### src/rtl/muldiv_if.sv
// Request/response bundle between the execute stage and the iterative mul/div unit.
interface muldiv_if #(
  parameter int XLEN = 32
);
  logic            i_start;
  logic [2:0]      i_op;
  logic [XLEN-1:0] i_operand_a;
  logic [XLEN-1:0] i_operand_b;
  logic            o_busy;
  logic            o_done;
  logic [XLEN-1:0] o_result;

  modport master (
    output i_start, i_op, i_operand_a, i_operand_b,
    input  o_busy, o_done, o_result
  );

  modport slave (
    input  i_start, i_op, i_operand_a, i_operand_b,
    output o_busy, o_done, o_result
  );
endinterface

### src/rtl/muldiv_unit.sv
// Iterative RV32M multiply/divide unit: one product or quotient bit per cycle.
//
//  state   | meaning
//  --------+----------------------------------------------------------------
//  IDLE    | waiting for i_start; operands and op are latched on acceptance
//  CALC    | one shift-add / restoring-divide step per cycle; a latched
//          | special case (divide by zero, signed overflow) leaves after one
//  DONE    | o_done pulse, o_result valid; always returns to IDLE
module muldiv_unit #(
  parameter int XLEN = 32
) (
  input  logic     i_clk,
  input  logic     i_rst,
  muldiv_if.slave  bus
);

  localparam int CW = $clog2(XLEN);

  localparam logic [1:0] ST_IDLE = 2'd0;
  localparam logic [1:0] ST_CALC = 2'd1;
  localparam logic [1:0] ST_DONE = 2'd2;

  localparam logic [2:0] OP_MUL    = 3'd0;
  localparam logic [2:0] OP_MULH   = 3'd1;
  localparam logic [2:0] OP_MULHSU = 3'd2;
  localparam logic [2:0] OP_MULHU  = 3'd3;
  localparam logic [2:0] OP_DIV    = 3'd4;
  localparam logic [2:0] OP_DIVU   = 3'd5;
  localparam logic [2:0] OP_REM    = 3'd6;

  localparam logic [XLEN-1:0] MIN_NEG  = {1'b1, {(XLEN-1){1'b0}}};
  localparam logic [CW-1:0]   CNT_LOAD = CW'(XLEN - 1);

  logic [1:0]        state_q, state_d;
  logic [CW-1:0]     cnt_q, cnt_d;
  logic [2:0]        op_q, op_d;
  logic              neg_q, neg_d;
  logic              special_q, special_d;
  logic [XLEN-1:0]   b_q, b_d;
  logic [2*XLEN-1:0] acc_q, acc_d;
  logic [XLEN-1:0]   result_q, result_d;

  logic              a_signed, b_signed, neg_in, div_zero, div_ovf;
  logic [XLEN-1:0]   a_mag, b_mag, special_res;

  logic [XLEN:0]     mul_sum, div_shift, div_diff;
  logic [2*XLEN-1:0] acc_step, prod_fix;
  logic [XLEN-1:0]   quo_fix, rem_fix, final_res;

  // Decode incoming request: operand magnitudes, result sign, special cases.
  always_comb begin
    a_signed = 1'b0;
    b_signed = 1'b0;
    neg_in   = 1'b0;
    case (bus.i_op)
      OP_MULH, OP_DIV: begin
        a_signed = 1'b1;
        b_signed = 1'b1;
        neg_in   = bus.i_operand_a[XLEN-1] ^ bus.i_operand_b[XLEN-1];
      end
      OP_MULHSU: begin
        a_signed = 1'b1;
        neg_in   = bus.i_operand_a[XLEN-1];
      end
      OP_REM: begin
        a_signed = 1'b1;
        b_signed = 1'b1;
        neg_in   = bus.i_operand_a[XLEN-1];
      end
      default: ;
    endcase
    a_mag = (a_signed && bus.i_operand_a[XLEN-1]) ? -bus.i_operand_a : bus.i_operand_a;
    b_mag = (b_signed && bus.i_operand_b[XLEN-1]) ? -bus.i_operand_b : bus.i_operand_b;

    div_zero = bus.i_op[2] && (bus.i_operand_b == '0);
    div_ovf  = ((bus.i_op == OP_DIV) || (bus.i_op == OP_REM)) &&
               (bus.i_operand_a == MIN_NEG) && (bus.i_operand_b == '1);

    // op[1] separates the remainder ops from the quotient ops
    special_res = '0;
    if (div_zero) begin
      special_res = bus.i_op[1] ? bus.i_operand_a : '1;
    end else if (div_ovf) begin
      special_res = bus.i_op[1] ? '0 : MIN_NEG;
    end
  end

  // One iteration: shift-add for multiply, restoring step for divide.
  // acc holds {partial, multiplier} or {remainder, dividend/quotient}.
  always_comb begin
    mul_sum   = '0;
    div_shift = '0;
    div_diff  = '0;
    if (op_q[2]) begin
      div_shift = {acc_q[2*XLEN-1:XLEN], acc_q[XLEN-1]};
      div_diff  = div_shift - {1'b0, b_q};
      if (!div_diff[XLEN]) begin
        acc_step = {div_diff[XLEN-1:0], acc_q[XLEN-2:0], 1'b1};
      end else begin
        acc_step = {div_shift[XLEN-1:0], acc_q[XLEN-2:0], 1'b0};
      end
    end else begin
      mul_sum  = {1'b0, acc_q[2*XLEN-1:XLEN]} + (acc_q[0] ? {1'b0, b_q} : '0);
      acc_step = {mul_sum, acc_q[XLEN-1:1]};
    end
  end

  // Sign fix and result select applied to the value of the final iteration.
  always_comb begin
    prod_fix = neg_q ? -acc_step : acc_step;
    quo_fix  = neg_q ? -acc_step[XLEN-1:0] : acc_step[XLEN-1:0];
    rem_fix  = neg_q ? -acc_step[2*XLEN-1:XLEN] : acc_step[2*XLEN-1:XLEN];
    case (op_q)
      OP_MUL:                       final_res = prod_fix[XLEN-1:0];
      OP_MULH, OP_MULHSU, OP_MULHU: final_res = prod_fix[2*XLEN-1:XLEN];
      OP_DIV, OP_DIVU:              final_res = quo_fix;
      default:                      final_res = rem_fix;
    endcase
  end

  // Sequencer: accept, iterate with a down-counter, pulse done.
  always_comb begin
    state_d   = state_q;
    cnt_d     = cnt_q;
    op_d      = op_q;
    neg_d     = neg_q;
    special_d = special_q;
    b_d       = b_q;
    acc_d     = acc_q;
    result_d  = result_q;
    case (state_q)
      ST_IDLE: begin
        if (bus.i_start) begin
          op_d      = bus.i_op;
          neg_d     = neg_in;
          b_d       = b_mag;
          cnt_d     = CNT_LOAD;
          special_d = div_zero || div_ovf;
          acc_d     = (div_zero || div_ovf) ? {{XLEN{1'b0}}, special_res}
                                            : {{XLEN{1'b0}}, a_mag};
          state_d   = ST_CALC;
        end
      end
      ST_CALC: begin
        if (special_q) begin
          result_d = acc_q[XLEN-1:0];
          state_d  = ST_DONE;
        end else begin
          acc_d = acc_step;
          if (cnt_q == '0) begin
            result_d = final_res;
            state_d  = ST_DONE;
          end else begin
            cnt_d = cnt_q - 1'b1;
          end
        end
      end
      ST_DONE: state_d = ST_IDLE;
      default: state_d = ST_IDLE;
    endcase
  end

  // State registers with synchronous reset; reset aborts any op in flight.
  always_ff @(posedge i_clk) begin
    if (i_rst) begin
      state_q   <= ST_IDLE;
      cnt_q     <= '0;
      op_q      <= '0;
      neg_q     <= 1'b0;
      special_q <= 1'b0;
      b_q       <= '0;
      acc_q     <= '0;
      result_q  <= '0;
    end else begin
      state_q   <= state_d;
      cnt_q     <= cnt_d;
      op_q      <= op_d;
      neg_q     <= neg_d;
      special_q <= special_d;
      b_q       <= b_d;
      acc_q     <= acc_d;
      result_q  <= result_d;
    end
  end

  assign bus.o_busy   = (state_q != ST_IDLE);
  assign bus.o_done   = (state_q == ST_DONE);
  assign bus.o_result = result_q;

endmodule

### src/flat_wrapper.sv
// flat-port wrapper written by rule: the top's interface ports become plain ports
module muldiv_unit_flat 
#(
  parameter int XLEN = 32
)
  (i_clk, i_rst, bus_i_start, bus_i_op, bus_i_operand_a, bus_i_operand_b, bus_o_busy, bus_o_done, bus_o_result);
  muldiv_if #(.XLEN(XLEN)) bus_i ();
  input  logic i_clk;
  input  logic i_rst;
  input wire logic [$bits(bus_i.i_start)-1:0] bus_i_start;
  input wire logic [$bits(bus_i.i_op)-1:0] bus_i_op;
  input wire logic [$bits(bus_i.i_operand_a)-1:0] bus_i_operand_a;
  input wire logic [$bits(bus_i.i_operand_b)-1:0] bus_i_operand_b;
  output wire logic [$bits(bus_i.o_busy)-1:0] bus_o_busy;
  output wire logic [$bits(bus_i.o_done)-1:0] bus_o_done;
  output wire logic [$bits(bus_i.o_result)-1:0] bus_o_result;
  assign bus_i.i_start = bus_i_start;
  assign bus_i.i_op = bus_i_op;
  assign bus_i.i_operand_a = bus_i_operand_a;
  assign bus_i.i_operand_b = bus_i_operand_b;
  assign bus_o_busy = bus_i.o_busy;
  assign bus_o_done = bus_i.o_done;
  assign bus_o_result = bus_i.o_result;
  muldiv_unit #(.XLEN(XLEN)) u_core (.i_clk(i_clk), .i_rst(i_rst), .bus(bus_i));
endmodule
### config.mk
export PLATFORM = ihp-sg13g2
export DESIGN_NAME = muldiv_unit_flat
export DESIGN_NICKNAME = d
export VERILOG_FILES = /design/src/rtl/muldiv_if.sv /design/src/rtl/muldiv_unit.sv /design/src/flat_wrapper.sv
export SDC_FILE = /design/constraint.sdc
export NUM_CORES = 1
export LEC_CHECK = 0
export BUFFER_PORTS_ARGS = -buffer_cell sg13g2_buf_2
export CAP_MARGIN = 20
export CORE_UTILIZATION = 56
export CTS_CLUSTER_DIAMETER = 150
export CTS_CLUSTER_SIZE = 5
export DETAILED_ROUTE_END_ITERATION = 10
export PLACE_DENSITY = 0.85
export SYNTH_ARGS = -nofsm -noshare
export SYNTH_HDL_FRONTEND = slang
export SYNTH_SLANG_ARGS = --single-unit
export TNS_END_PERCENT = 30
### constraint.sdc
create_clock -name i_clk -period 7.1 [get_ports i_clk]
set_input_delay 0.71 -clock i_clk [delete_from_list [all_inputs] [get_ports i_clk]]
set_output_delay 0.71 -clock i_clk [all_outputs]
set_load 0.05 [all_outputs]
### ihp-sg13g2_excerpts/config.mk
# Some lines of ihp-sg13g2/config.mk
# The design's config.mk overrides what is set with ?=.
export DONT_USE_CELLS += \
sg13g2_lgcp_1 \
sg13g2_sighold \
sg13g2_slgcp_1 \
sg13g2_dfrbp_2
export CORE_MARGIN ?= 17.5
export PLACE_DENSITY ?= 0.65
export MIN_ROUTING_LAYER    ?= Metal2
export MAX_ROUTING_LAYER    ?= Metal5
### ihp-sg13g2_excerpts/tech.lef
# Some lines of ihp-sg13g2/lef/sg13g2_tech.lef
LAYER Metal1
  TYPE ROUTING ;
  DIRECTION HORIZONTAL ;
  PITCH 0.42 ;
  WIDTH 0.16 ;
END Metal1
LAYER Metal2
  TYPE ROUTING ;
  DIRECTION VERTICAL ;
  PITCH 0.48 ;
  WIDTH 0.20 ;
END Metal2
LAYER Metal3
  TYPE ROUTING ;
  DIRECTION HORIZONTAL ;
  PITCH 0.42 ;
  WIDTH 0.20 ;
END Metal3
LAYER Metal4
  TYPE ROUTING ;
  DIRECTION VERTICAL ;
  PITCH 0.48 ;
  WIDTH 0.20 ;
END Metal4
LAYER Metal5
  TYPE ROUTING ;
  DIRECTION HORIZONTAL ;
  PITCH 0.42 ;
  WIDTH 0.20 ;
END Metal5
# Some lines of ihp-sg13g2/lef/sg13g2_stdcell.lef
SITE CoreSite
  CLASS CORE ;
  SIZE 0.48 BY 3.78 ;
END CoreSite
### ihp-sg13g2_excerpts/setRC.tcl
# Some lines of ihp-sg13g2/setRC.tcl
# Resistance in kohm and capacitance in pF, per um of wire. Final timing uses extracted values instead.
set_layer_rc -layer Metal2 -resistance 2.53519E-03 -capacitance 1.69121E-04
set_layer_rc -layer Metal3 -resistance 1.54329E-03 -capacitance 1.82832E-04
set_layer_rc -layer Metal4 -resistance 6.31424E-04 -capacitance 1.66454E-04
set_layer_rc -layer Metal5 -resistance 6.84051E-04 -capacitance 8.57431E-05
set_wire_rc -signal -resistance 2.07259E-03 -capacitance 1.73072E-04
set_wire_rc -clock -resistance 2.48603E-03 -capacitance 1.44812E-04
### ihp-sg13g2_excerpts/cells.lib
/* Excerpt of the cell library that the flow read, with its values unchanged. It holds, for a
   selection of cell families, the type with the most total area after synthesis of run 1. It also
   covers part of the worst setup path after layout of run 1. Some of that path's arcs have their
   delay table, in full. Of an arc's conditions, only those that set its delay on the path are kept.
   The other tables are samples, cut to their first index points. Everything else is left out. */
/* ihp-sg13g2/lib/sg13g2_stdcell_typ_1p20V_25C.lib */
library (sg13g2_stdcell_typ_1p20V_25C) {
  delay_model : table_lookup;
  capacitive_load_unit (1,pf);
  leakage_power_unit : "1pW";
  time_unit : "1ns";
  voltage_unit : "1V";
  input_threshold_pct_fall : 50;
  input_threshold_pct_rise : 50;
  nom_temperature : 25;
  nom_voltage : 1.2;
  output_threshold_pct_fall : 50;
  output_threshold_pct_rise : 50;
  slew_lower_threshold_pct_fall : 20;
  slew_lower_threshold_pct_rise : 20;
  slew_upper_threshold_pct_fall : 80;
  slew_upper_threshold_pct_rise : 80;
  operating_conditions (sg13g2_stdcell_typ_1p20V_25C) {
    process : 1;
    temperature : 25;
    voltage : 1.2;
  }
  lu_table_template (TIMING_DELAY_7x7ds1) {
    variable_1 : input_net_transition;
    variable_2 : total_output_net_capacitance;
  }
  power_lut_template (passive_POWER_7x1ds1) {
    variable_1 : input_transition_time;
  }
  cell (sg13g2_a21o_1) {
    area : 12.7008;
    pin (X) {
      direction : "output";
      function : "((A1*A2)+B1)";
      timing () {
        related_pin : "A1";
        timing_sense : positive_unate;
        timing_type : combinational;
        when : "!B1";
        cell_fall (TIMING_DELAY_7x7ds1) {
          index_1 ("0.0186, 0.0966, 0.174, 0.3294, 0.6408, 1.263, 2.5074");
          index_2 ("0.001, 0.0234, 0.039, 0.0648, 0.108, 0.18, 0.3");
          values ( \
            "0.0920313, 0.15567, 0.191379, 0.249237, 0.345431, 0.50541, 0.771917", \
            "0.121914, 0.18623, 0.222115, 0.27992, 0.376049, 0.536137, 0.802504", \
            "0.142003, 0.208081, 0.244239, 0.302252, 0.39852, 0.558587, 0.824769", \
            "0.171254, 0.24099, 0.277612, 0.336056, 0.432499, 0.592608, 0.85904", \
            "0.209216, 0.28636, 0.324124, 0.382978, 0.479533, 0.63979, 0.906487", \
            "0.254496, 0.345753, 0.386177, 0.447115, 0.543385, 0.703412, 0.970003", \
            "0.310362, 0.422948, 0.468375, 0.53322, 0.633791, 0.795325, 1.06228" \
          );
        }
      }
    }
    pin (A1) {
      direction : "input";
      capacitance : 0.00271758;
    }
    pin (A2) {
      direction : "input";
      capacitance : 0.00280734;
    }
    pin (B1) {
      direction : "input";
      capacitance : 0.00263163;
    }
  }
  cell (sg13g2_buf_1) {
    area : 7.2576;
    cell_leakage_power : 110.317;
    pin (X) {
      direction : "output";
      function : "A";
    }
    pin (A) {
      direction : "input";
      capacitance : 0.00226339;
    }
  }
  cell (sg13g2_dfrbpq_1) {
    area : 48.9888;
    cell_leakage_power : 510.516;
    pin (Q) {
      direction : "output";
      function : "IQ";
    }
    pin (CLK) {
      direction : "input";
      capacitance : 0.00276968;
      internal_power () {
        rise_power (passive_POWER_7x1ds1) {
          index_1 ("0.0186, 0.0966");
          values ( \
            "0.0110468, 0.0106605" \
          );
        }
      }
    }
    pin (D) {
      direction : "input";
      capacitance : 0.00141962;
    }
    pin (RESET_B) {
      direction : "input";
      capacitance : 0.00508666;
    }
    ff (IQ,IQN) {
      clear : "RESET_B'";
      clocked_on : "CLK";
      next_state : "D";
    }
  }
  cell (sg13g2_nand4_1) {
    area : 10.8864;
    pin (Y) {
      direction : "output";
      function : "!(A*B*C*D)";
      timing () {
        related_pin : "A";
        timing_sense : negative_unate;
        timing_type : combinational;
        cell_fall (TIMING_DELAY_7x7ds1) {
          index_1 ("0.0186, 0.0966, 0.174, 0.3294, 0.6408, 1.263, 2.5074");
          index_2 ("0.001, 0.0234, 0.039, 0.0648, 0.108, 0.18, 0.3");
          values ( \
            "0.0571422, 0.23621, 0.358715, 0.560983, 0.899797, 1.46363, 2.40448", \
            "0.0832838, 0.269501, 0.392465, 0.595222, 0.934148, 1.49842, 2.43911", \
            "0.101703, 0.302745, 0.426483, 0.629321, 0.968394, 1.53301, 2.47339", \
            "0.128065, 0.362824, 0.492718, 0.69756, 1.03638, 1.60097, 2.54196", \
            "0.166688, 0.458366, 0.607765, 0.829731, 1.17673, 1.74079, 2.68016", \
            "0.222943, 0.598115, 0.783269, 1.04512, 1.43144, 2.02012, 2.9652", \
            "0.306275, 0.798252, 1.03454, 1.36326, 1.83016, 2.50546, 3.51282" \
          );
        }
      }
    }
    pin (A) {
      direction : "input";
      capacitance : 0.00287103;
    }
    pin (B) {
      direction : "input";
      capacitance : 0.00301034;
    }
    pin (C) {
      direction : "input";
      capacitance : 0.00302907;
    }
    pin (D) {
      direction : "input";
      capacitance : 0.00299934;
    }
  }
  cell (sg13g2_o21ai_1) {
    area : 9.072;
    cell_leakage_power : 126.64;
    pin (Y) {
      direction : "output";
      function : "!((A1+A2)*B1)";
    }
    pin (A1) {
      direction : "input";
      capacitance : 0.00337155;
    }
    pin (A2) {
      direction : "input";
      capacitance : 0.0033406;
    }
    pin (B1) {
      direction : "input";
      capacitance : 0.00320963;
    }
  }
}
**Cells and area after synthesis of run 1, for the excerpt's cell types**

Instances and area:

| library cell | number | area of all instances (µm²) |
|---|---|---|
| dfrbpq_1 | 140 | 6,858.4 |
| o21ai_1 | 254 | 2,304.3 |
| buf_1 | 310 | 2,249.9 |
| a21o_1 | 62 | 787.4 |
| nand4_1 | 70 | 762.0 |
| types not in the excerpt (31) | 1,892 | 18,531.1 |
| total | 2,728 | 31,493.2 |

**Slew, load and delay along the final worst setup path of run 1**

Extracted parasitics: loads include the wires, and delays are computed at the effective capacitance, not at the whole load.

- Path kind: reg2reg
- Launch clock arrival: 0.3700 ns

Arc by arc:

| library cell | timing arc | edge in and out | input wire delay (ns) | input transition (ns) | output load (pF) | cell delay (ns) | output arrival (ns) |
|---|---|---|---|---|---|---|---|
| dfrbpq_1 | CLK to Q | rise to fall | 0.0000 | 0.0239 | 0.0453 | 0.2596 | 0.6296 |
| nand2b_2 | A_N to Y | fall to fall | 0.0008 | 0.1436 | 0.0153 | 0.1709 | 0.8013 |
| a221oi_1 | B1 to Y | fall to rise | 0.0001 | 0.0810 | 0.0188 | 0.2784 | 1.0798 |
| a21o_1 | A2 to X | rise to rise | 0.0003 | 0.2908 | 0.0357 | 0.2776 | 1.3577 |
| nand2_2 | A to Y | rise to fall | 0.0008 | 0.1539 | 0.0217 | 0.1201 | 1.4786 |
| a21o_1 | A1 to X | fall to fall | 0.0004 | 0.1106 | 0.0490 | 0.2474 | 1.7263 |
| a21o_1 | A1 to X | fall to fall | 0.0016 | 0.1604 | 0.0110 | 0.1679 | 1.8958 |
| a221oi_1 | A1 to Y | fall to rise | 0.0001 | 0.0507 | 0.0456 | 0.5153 | 2.4111 |
| buf_1 | A to X | rise to rise | 0.0002 | 0.6135 | 0.0311 | 0.2658 | 2.6771 |
| buf_1 | A to X | rise to rise | 0.0006 | 0.1360 | 0.0161 | 0.1383 | 2.8160 |
| buf_1 | A to X | rise to rise | 0.0002 | 0.0751 | 0.0396 | 0.1848 | 3.0011 |
| buf_1 | A to X | rise to rise | 0.0002 | 0.1666 | 0.0354 | 0.2022 | 3.2035 |
| nand4_1 | C to Y | rise to fall | 0.0002 | 0.1503 | 0.0089 | 0.1838 | 3.3874 |
| nand3b_1 | B to Y | fall to rise | 0.0001 | 0.1484 | 0.0130 | 0.1171 | 3.5046 |
| nand4_1 | D to Y | rise to fall | 0.0001 | 0.0902 | 0.0098 | 0.1774 | 3.6821 |
| nor4_2 | C to Y | fall to rise | 0.0001 | 0.1428 | 0.0254 | 0.2752 | 3.9574 |
| nand4_1 | A to Y | rise to fall | 0.0003 | 0.3025 | 0.0126 | 0.2421 | 4.1999 |
| nand3b_1 | A_N to Y | fall to fall | 0.0001 | 0.2048 | 0.0123 | 0.2022 | 4.4022 |
| o21ai_1 | A2 to Y | fall to rise | 0.0001 | 0.1446 | 0.0072 | 0.1489 | 4.5511 |
| xor2_1 | A to X | rise to fall | 0.0001 | 0.1194 | 0.0044 | 0.0954 | 4.6466 |
| a221oi_1 | A2 to Y | fall to rise | 0.0000 | 0.0629 | 0.0052 | 0.1732 | 4.8199 |
| o21ai_1 | A1 to Y | rise to fall | 0.0000 | 0.1343 | 0.0022 | 0.0873 | 4.9072 |

- Data arrival time: 4.9072 ns
- Data required time: 7.3522 ns
- Setup slack: 2.4451 ns

==> implementation parameters, run 1 <==
Parameter                              Value

Timing
  Maximum clock frequency    0.215 GHz
  Setup repair after global routing missed its margin    false
  Share of the cycle needed by the critical path after routing    0.656
  Minimum clock period    4.65 ns
  Crit path setup slack, layout    2.45 ns
  Clock skew after layout    ~0.0056 ns
  Setup-violating endpoint count in the final report    0
  Number of endpoints with negative hold slack in the final report    0
  Worst rel slew slack    0.742
  Fin. max-slew vios    0
  Final TNS setup    0 ns
  Worst Max-Slew Pin Slew    about 0.65 ns
  Pins over their fanout limit    1

Clock tree
  Worst-skew pair later-pin latency    0.37 ns
  Clock root cell    buf_8
  Clk slew on worst S/H paths    0.03 ns
  Number of CTS-inserted buffers    49
  Number of buffers added to fix hold violations after cts    0
  Number of cells upsized or downsized after cts    0
  H-Tree Depth    5
  Clock sinks    140
  Buffer count from post-CTS setup fixing    0
  Clock tree from TritonCTS    done
  Deepest clock path buffer count    3

Die
  Die Footprint    0.0741 mm²
  Tap Count    0
  DIE HEIGHT    between 200 and 300 µm
  Row count    62
  Number of top-level pins    approximately 100
  Core box area    0.0555 mm²
  Die width    272 µm
  Initial core utilization    0.568

Drt
  Highest layer used for signal routing    Metal5
  Vias    20781
  DR WL/cell    28.7 µm
  DR WL Metal4    9360 µm
  Total detailed-routing wirelength    83200 µm
  Metal3 layer wire length in the routed design    about 37000 µm
  DRT Pass-1 Iters    5
  Post-route Metal2 wirelength    roughly 37000 µm
  DRT antenna net count    0
  Via density per instance    slightly above 7
  Remaining DRCs    0
  First-iteration detailed-routing DRC count    between 2000 and 2500

Placed design
  Weighted congestion reported at the end of routability-driven placement    0.574
  HPWL Detailed    67100 µm
  Placement-stage worst setup slack    2.78 ns
  PortBufs    103

Flow run
  Reported max-cap violation count    0

Worst setup path
  Kind of capture point of the worst setup path    register
  Maximum fanout along the worst path    8
  Endpoint required time on the critical path    between 7 and 8 ns
  Category of the critical setup timing path    reg -> reg
  Worst Path Arrival    4.91 ns
  Kind of start point of the critical path    register

Layout
  Commonest cells after routing, fill and taps aside    nor2_1, nand2_1, o21ai_1
  Share of post-route cells with drive strength above 1    0.0575
  Post-synthesis to final-layout area growth    7.09%
  Number of filler cells placed in the layout    around 3000
  Commonest non-fill, non-tap cell in the layout    nor2_1
  Antenna cells    0
  Count of nets after finishing    roughly 3000

GRT
  First-pass GRT wire length    128000 µm
  Number of global-route vias before repair    19273
  Total global routing overflow    0
  Global-route total usage across every layer    0.144
  Number of antenna violations at the first check in global routing    0
  Largest net degree at the start of global routing    17

Yosys
  Count of warnings emitted by yosys    1
  Most area-consuming cells after synthesis    dfrbpq_1, o21ai_1, buf_1, nor2_1, nand2_1
  Distinct cells, synth    36
  Cells after Synth    2728
  Post-Syn Area per Cell    11.5 µm²
  Share of synthesized area occupied by flip-flops and latches    0.218
  Proportion of netlist area held by the largest area contributor    0.218
  Yosys top cell by area    dfrbpq_1
  Register bit total from synthesis    140
  Synth Flop Type    dfrbpq_1
  Syn Std Cell Area    0.0315 mm²

Status
  Result of the run    finished with violations
  Failing checks    max-fanout violations

Power and ir drop
  Static Leak    1.52 µW
  Power per cell area    92.3 mW/mm²
  Total Power    3110 µW
  Peak VDD IR    3.20 mV

Worst hold path
  Kind of path behind the tightest hold check    reg -> reg
worst paths after layout:
check                         start                 endpoint  slack [ns]  cells past startpoint
min          u_core.bus.o_result[7]   u_core.bus.o_result[7]        0.29                      2
max                   u_core.b_q[2]  u_core.bus.o_result[31]        2.45                     21
max reg2reg           u_core.b_q[2]  u_core.bus.o_result[31]        2.45                     21
min reg2reg  u_core.bus.o_result[7]   u_core.bus.o_result[7]        0.29                      2
synthesized netlist by cell type (all sizes together), types with 61 or more instances:
cell type	n
inv	98
a21o	62
a21oi	187
nand3	78
xnor2	106
nand2	286
nand2b	78
a22oi	78
nor3	132
buf	375
nor2	303
o21ai	254
a221oi	88
and2	61
nand4	70
dfrbpq	140
worst max-delay path, stage by stage, from the launching register on:
cell and delay, ns:
dfrbpq_1 0.26, nand2b_2 0.17, a221oi_1 0.28, a21o_1 0.28, nand2_2 0.12, a21o_1 0.25, a21o_1 0.17, a221oi_1 0.52
buf_1 0.27, buf_1 0.14, buf_1 0.18, buf_1 0.20, nand4_1 0.18, nand3b_1 0.12, nand4_1 0.18, nor4_2 0.28
nand4_1 0.24, nand3b_1 0.20, o21ai_1 0.15, xor2_1 0.10, a221oi_1 0.17, o21ai_1 0.09
state kept, by name (all words and copies together) (netlist names):
signal and cells:
u_core.cnt_q 5, u_core.bus.o_result 32, u_core.special_q 1, u_core.op_q 3, u_core.b_q 32, u_core.acc_q 64
u_core.neg_q 1, u_core.state_q 2
per-layer routing:
layer   GRT usage  up-vias
Metal2      0.344     9495
Metal5   0.000282        -
Metal1          -     9670
Metal4     0.0157       61
Metal3      0.228     1555
cells by family after synthesis:
| group | Yosys count | share of synthesized area |
|---|---|---|
| AO/OA/AOI/OAI | 669 | 0.219 |
| XOR/XNOR | 153 | 0.0705 |
| buffers and inverters | 473 | 0.115 |
| flip-flops | 140 | 0.218 |
| multiplexers | 54 | 0.0311 |
| other | 1 | 0.000230 |
| AND/OR/NAND/NOR | 1238 | 0.346 |
layout make-up:
| type | count | area, µm² | area share |
|---|---|---|---|
| multi-input combinational | 2114 | 21000 | 0.623 |
| sequential | 140 | 6860 | 0.203 |
| timing repair buffer | 350 | 2730 | 0.0808 |
| clock buffer | 49 | 1500 | 0.0446 |
| tie | 140 | 1020 | 0.0301 |
| inverter | 98 | 535 | 0.0159 |
| clock inverter | 12 | 65.3 | 0.00194 |
metrics by stage:
step                area (µm²)  instances   util  hold WS [ns]
floorplan                32500       2867      -         0.287
global placement         32200       2842  0.580         0.282
detailed placement       32200       2842  0.580         0.285
CTS                      33700       2903  0.608         0.292
global route             33700       2903  0.608         0.304
finish                   33700       2903  0.608         0.287
power breakdown:
group          total, µW  internal, µW  switching, µW
sequential          1220          1160           60.3
clock                996           673            321
combinational        901           313            588
total               3110          2140            970
No activity file was read; power rests on OpenSTA's default activity.
==> inputs of run 2 (changes only) <==
==> constraint.sdc (replaced) <==
create_clock -name i_clk -period 4.4 [get_ports i_clk]
set_input_delay 0.44 -clock i_clk [delete_from_list [all_inputs] [get_ports i_clk]]
set_output_delay 0.44 -clock i_clk [all_outputs]
set_load 0.05 [all_outputs]
==> implementation parameters, run 2 (synthesis results as in run 1) <==
Parameter                              Value

Die
  Initial core utilization    0.568
  Tap Count    0
  Number of top-level pins    roughly 100
  DIE HEIGHT    around 270 µm
  Die Footprint    between 0.07 and 0.08 mm²
  Row count    slightly above 60
  Core box area    0.0555 mm²
  Die width    272 µm

GRT
  Number of global-route vias before repair    19099
  First-pass GRT wire length    approximately 130000 µm
  Total global routing overflow    0
  Global-route total usage across every layer    0.142
  Largest net degree at the start of global routing    17
  Number of antenna violations at the first check in global routing    0

Worst setup path
  Worst path max stage delay    0.32 ns
  Critical path cell sequence    nand2b_2 > a221oi_1 > a21o_1 > nand2_2 > a21o_1 > a21o_1 > a221oi_1 > buf_1 > buf_1 > mux2_1 > a22oi_1 > and2_1 > nand3_1 > or3_1 > o21ai_1 > o21ai_1 > a221oi_1 > o21ai_1 > and2_1
  Kind of start point of the critical path    register
  Reg-to-Reg End    u_core.bus.o_result[29]
  Category of the critical setup timing path    reg -> reg
  Top Family by Delay on Critical Path    compound AO/OA/AOI/OAI gates
  FF-to-FF Start    u_core.b_q[2]
  Cell with the biggest individual delay on the critical path    a221oi_1
  Kind of capture point of the worst setup path    register
  Depth of the worst register-to-register path    19
  Setup slack on the worst flop-to-flop path    0.34 ns
  Endpoint required time on the critical path    4.67 ns
  Worst Path Arrival    4.33 ns
  Maximum fanout along the worst path    8
  Crit path buf inv count    2

Timing
  Final TNS setup    0 ns
  Setup repair after global routing missed its margin    false
  Maximum clock frequency    0.246 GHz
  Worst Max-Slew Pin Slew    0.633 ns
  Number of endpoints with negative hold slack in the final report    0
  Minimum clock period    4.06 ns
  Clock skew after layout    approximately 0.026 ns
  Pins over their fanout limit    1
  Setup-violating endpoint count in the final report    0
  Share of the cycle needed by the critical path after routing    0.922
  Fin. max-slew vios    0
  Worst rel slew slack    0.748

Layout
  Post-route standard cell area excluding fillers    0.0338 mm²
  Largest register FFs    64
  Count of nets after finishing    2974
  Antenna cells    0
  Share of post-route cells with drive strength above 1    0.0587
  Commonest cells after routing, fill and taps aside    nor2_1, nand2_1, o21ai_1, buf_1, a21oi_1
  Post-synthesis to final-layout area growth    7.37%
  Commonest non-fill, non-tap cell in the layout    nor2_1
  Register with the most flip-flops    u_core.acc_q

Drt
  Remaining DRCs    0
  Total detailed-routing wirelength    81900 µm
  First-iteration detailed-routing DRC count    between 2000 and 2500
  Via density per instance    7.09
  DR WL/cell    roughly 28 µm
  DRT antenna net count    0
  DRT Pass-1 Iters    5
  Vias    20649

Placed design
  Weighted congestion reported at the end of routability-driven placement    0.584
  Area after DPL    between 0.03 and 0.04 mm²
  HPWL Detailed    roughly 66000 µm
  PortBufs    103

Clock tree
  Clock root cell    buf_8
  Deepest clock path buffer count    3
  H-Tree Depth    5
  Number of buffers added to fix hold violations after cts    0
  Buffer count from post-CTS setup fixing    0
  Number of CTS-inserted buffers    49
  Clock tree from TritonCTS    done
  Clock sinks    140
  Worst-skew pair later-pin latency    just under 0.4 ns
  Number of cells upsized or downsized after cts    0
  Clk slew on worst S/H paths    0.03 ns

Worst hold path
  Worst hold path endpoint    u_core.op_q[0]
  Start point of the worst min-delay path    bus_i_op[0]
  Kind of path behind the tightest hold check    in -> reg
  Cell count of the worst hold path    3

Power and ir drop
  Net switching power figure    1560 µW
  Sequential share of power    0.391
  Proportion of power drawn by the clock network    0.320
  Static Leak    1.51 µW
  Power per cell area    148 mW/mm²
  Switching portion of total power    0.310
  Peak VDD IR    2.94 mV
  Internal power    3460 µW
  Combinational power share    0.289

Status
  Result of the run    finished with violations
  Failing checks    max-fanout violations

Flow run
  Reported max-cap violation count    0
==> run 2: cell types whose count changed in the layout (fill, tap and decap cells not counted) <==
cell / before / now
buf_2: 103 / 107
buf_1: 247 / 254
==> run 2: power groups by stage <==
stage	combinational [µW]	clock, µW	sequential, µW
floorplan	1100	0	1930
global placement	1350	0	1970
detailed placement	1390	0	1970
CTS	1400	1600	1960
global route	1570	1670	1970
finish	1450	1600	1960
==> run 2: worst max path at each step <==
stage / start / end / cells after the start
floorplan: u_core.b_q[2] / u_core.bus.o_result[29] / 26
global placement: u_core.b_q[2] / u_core.bus.o_result[26] / 19
detailed placement: u_core.b_q[2] / u_core.bus.o_result[29] / 19
CTS: u_core.b_q[2] / u_core.bus.o_result[29] / 19
global route: u_core.b_q[2] / u_core.bus.o_result[21] / 20
finish: u_core.b_q[2] / u_core.bus.o_result[29] / 19
==> run 2: metrics by stage <==
| stage | worst slack, ns | utilization | cells | power [µW] | hold slack [ns] |
|---|---|---|---|---|---|
| floorplan | 1.22 | - | 2867 | 3030 | 0.287 |
| global placement | 0.573 | 0.581 | 2853 | 3320 | 0.285 |
| detailed placement | 0.470 | 0.581 | 2853 | 3360 | 0.287 |
| CTS | 0.452 | 0.610 | 2914 | 4960 | 0.247 |
| global route | 0.139 | 0.610 | 2914 | 5210 | 0.260 |
| finish | 0.342 | 0.610 | 2914 | 5020 | 0.278 |
==> run 2: final cells by class <==
class                      count  area, µm²
clock inverter                12       65.3
clock buffer                  49       1500
multi-input combinational   2114      21000
inverter                      98        535
timing repair buffer         361       2810
sequential                   140       6860
tie                          140       1020
fill                        3037      21600
==> run 2: worst reg2reg max path: cells and delay by family, from the launching register on <==
family,cells,stage delay [ns]
AOI/OAI and AO/OA,10,1.98
buffers and inverters,2,0.43
DFF,1,0.24
muxes,1,0.22
and+or+nand+nor,6,1.09
==> run 2: routing by layer <==
layer | track usage | wire (µm) | vias to the layer above
Metal2 | 0.340 | 36100 | 9367
Metal5 | 0 | 256 | -
Metal3 | 0.227 | 36600 | 1552
Metal1 | - | - | 9687
Metal4 | 0.0125 | 8880 | 43
==> inputs of run 3 (changes only) <==
--- a/config.mk
+++ b/config.mk
@@ -7,11 +7,11 @@
 export LEC_CHECK = 0
 export BUFFER_PORTS_ARGS = -buffer_cell sg13g2_buf_2
 export CAP_MARGIN = 20
-export CORE_UTILIZATION = 56
+export CORE_UTILIZATION = 50
 export CTS_CLUSTER_DIAMETER = 150
 export CTS_CLUSTER_SIZE = 5
 export DETAILED_ROUTE_END_ITERATION = 10
-export PLACE_DENSITY = 0.85
+export PLACE_DENSITY = 0.78
 export SYNTH_ARGS = -nofsm -noshare
 export SYNTH_HDL_FRONTEND = slang
 export SYNTH_SLANG_ARGS = --single-unit
==> implementation parameters, run 3 (synthesis results as in run 1) <==
Parameter                              Value

Status
  Result of the run    finished with violations
  Failing checks    max-fanout violations

Worst setup path
  Depth of the worst register-to-register path    19
  Reg-to-Reg End    u_core.bus.o_result[26]
  Kind of start point of the critical path    register
  FF-to-FF Start    u_core.b_q[2]
  Critical path origin    u_core.b_q[2]
  Setup slack on the worst flop-to-flop path    between 0.3 and 0.4 ns
  Critical path cell sequence    nand2b_2 > a221oi_1 > a21o_1 > nand2_2 > a21o_1 > a21o_1 > a221oi_1 > buf_1 > buf_1 > mux2_1 > a22oi_1 > and2_1 > nand3_1 > or3_1 > o21ai_1 > nand3_1 > o21ai_1 > a221oi_1 > nor4_1
  Maximum fanout along the worst path    8
  Worst Path Arrival    4.33 ns
  Kind of capture point of the worst setup path    register
  Cell with the biggest individual delay on the critical path    a221oi_1
  Category of the critical setup timing path    reg -> reg
  Endpoint required time on the critical path    4.63 ns
  Worst path max stage delay    ~0.37 ns

GRT
  First-pass GRT wire length    127000 µm
  Largest net degree at the start of global routing    17
  Number of global-route vias before repair    18962
  Number of antenna violations at the first check in global routing    1
  Total global routing overflow    0
  Global-route total usage across every layer    0.130

Clock tree
  Number of buffers added to fix hold violations after cts    0
  Number of cells upsized or downsized after cts    0
  Clock root cell    buf_8
  Buffer count from post-CTS setup fixing    0
  Worst-skew pair later-pin latency    0.38 ns
  Deepest clock path buffer count    3
  Number of CTS-inserted buffers    49
  Clk slew on worst S/H paths    about 0.03 ns
  H-Tree Depth    5
  Clock tree from TritonCTS    done
  Clock sinks    between 100 and 150

Layout
  Area used by multi-input combinational logic    0.0210 mm²
  Commonest cells after routing, fill and taps aside    nor2_1, nand2_1, buf_1
  Post-route standard cell area excluding fillers    roughly 0.034 mm²
  Register with the most flip-flops    u_core.acc_q
  Antenna cells    0
  Largest register FFs    64
  Share of post-route cells with drive strength above 1    0.0576
  Commonest non-fill, non-tap cell in the layout    nor2_1
  Post-synthesis to final-layout area growth    7.47%
  Footprint of the flip-flops and latches    slightly below 0.007 mm²
  Number of filler cells placed in the layout    3630
  Count of nets after finishing    2979
  Util after Layout    0.541

Timing
  Minimum clock period    just over 4 ns
  Setup-violating endpoint count in the final report    0
  Share of the cycle needed by the critical path after routing    0.931
  Fin. max-slew vios    0
  Pins over their fanout limit    1
  Clock skew after layout    0.00949 ns
  Maximum clock frequency    0.244 GHz
  Setup repair after global routing missed its margin    false
  Crit path setup slack, layout    between 0.3 and 0.4 ns
  Worst Max-Slew Pin Slew    ~0.74 ns
  Worst rel slew slack    0.705
  Final TNS setup    0 ns
  Number of endpoints with negative hold slack in the final report    0

Placed design
  PortBufs    103
  Area after DPL    0.0323 mm²
  Placement-stage worst setup slack    0.359 ns
  HPWL Detailed    68400 µm
  Weighted congestion reported at the end of routability-driven placement    0.560

Worst hold path
  Worst hold path endpoint    u_core.op_q[2]
  Start point of the worst min-delay path    bus_i_op[2]
  Kind of path behind the tightest hold check    in -> reg
  Cell count of the worst hold path    3

Die
  Die width    286 µm
  Row count    66
  DIE HEIGHT    286 µm
  Tap Count    0
  Initial core utilization    0.504
  Core box area    0.0625 mm²
  Die Footprint    0.0818 mm²
  Number of top-level pins    between 100 and 150

Drt
  Via density per instance    7.04
  Total detailed-routing wirelength    83100 µm
  Remaining DRCs    0
  Metal3 layer wire length in the routed design    35600 µm
  DRT Pass-1 Iters    7
  Post-route Metal2 wirelength    38400 µm
  DRT antenna net count    0
  Vias    20548
  DR WL Metal4    roughly 9000 µm
  First-iteration detailed-routing DRC count    about 2000
  DR WL/cell    28.5 µm

Power and ir drop
  Power per cell area    148 mW/mm²
  Total Power    5000 µW
  Static Leak    1.94 µW
  Peak VDD IR    around 6.5 mV

Flow run
  Reported max-cap violation count    0
## run 3: layer usage
layer   vias up  track usage  share of wire
Metal3     1334        0.198           0.43
Metal4       34       0.0135           0.11
Metal2     9473        0.321           0.46
Metal5        -     0.000976         0.0041
Metal1     9707            -              -
## run 3: worst max path at each step
stage / cells after the start / to / slack (ns)
global route: 21 / u_core.bus.o_result[31] / 0.07
finish: 19 / u_core.bus.o_result[26] / 0.30
floorplan: 26 / u_core.bus.o_result[29] / 1.22
CTS: 19 / u_core.bus.o_result[28] / 0.43
detailed placement: 19 / u_core.acc_q[27] / 0.36
global placement: 20 / u_core.acc_q[28] / 0.48
## run 3: report_power, final
part	total (µW)	switching [µW]	internal (µW)
clock	1590	501	1090
sequential	1970	98.4	1870
combinational	1440	935	507
total	5000	1530	3460
## run 3: worst max-delay path: cells and delay by family (launching register included)
family          cells  cell delay, ns
buf+inv             2            0.45
mux                 1            0.23
simple gates        7            1.24
compound gates      9            1.79
flops               1            0.25
## run 3: metrics by stage
step | hold WS [ns] | std cells
after CTS | 0.237 | 2919
after global routing | 0.248 | 2919
after floorplan | 0.287 | 2867
final | 0.274 | 2919
after detailed placement | 0.290 | 2858
after global placement | 0.287 | 2858
## run 3: final cells by class
type	count	area share
repair buffers	366	0.0841
tie cells	140	0.0300
clock inverters	12	0.00193
flip-flops and latches	140	0.203
inverters	98	0.0158
clock buffers	49	0.0444
multi-input cells	2114	0.621
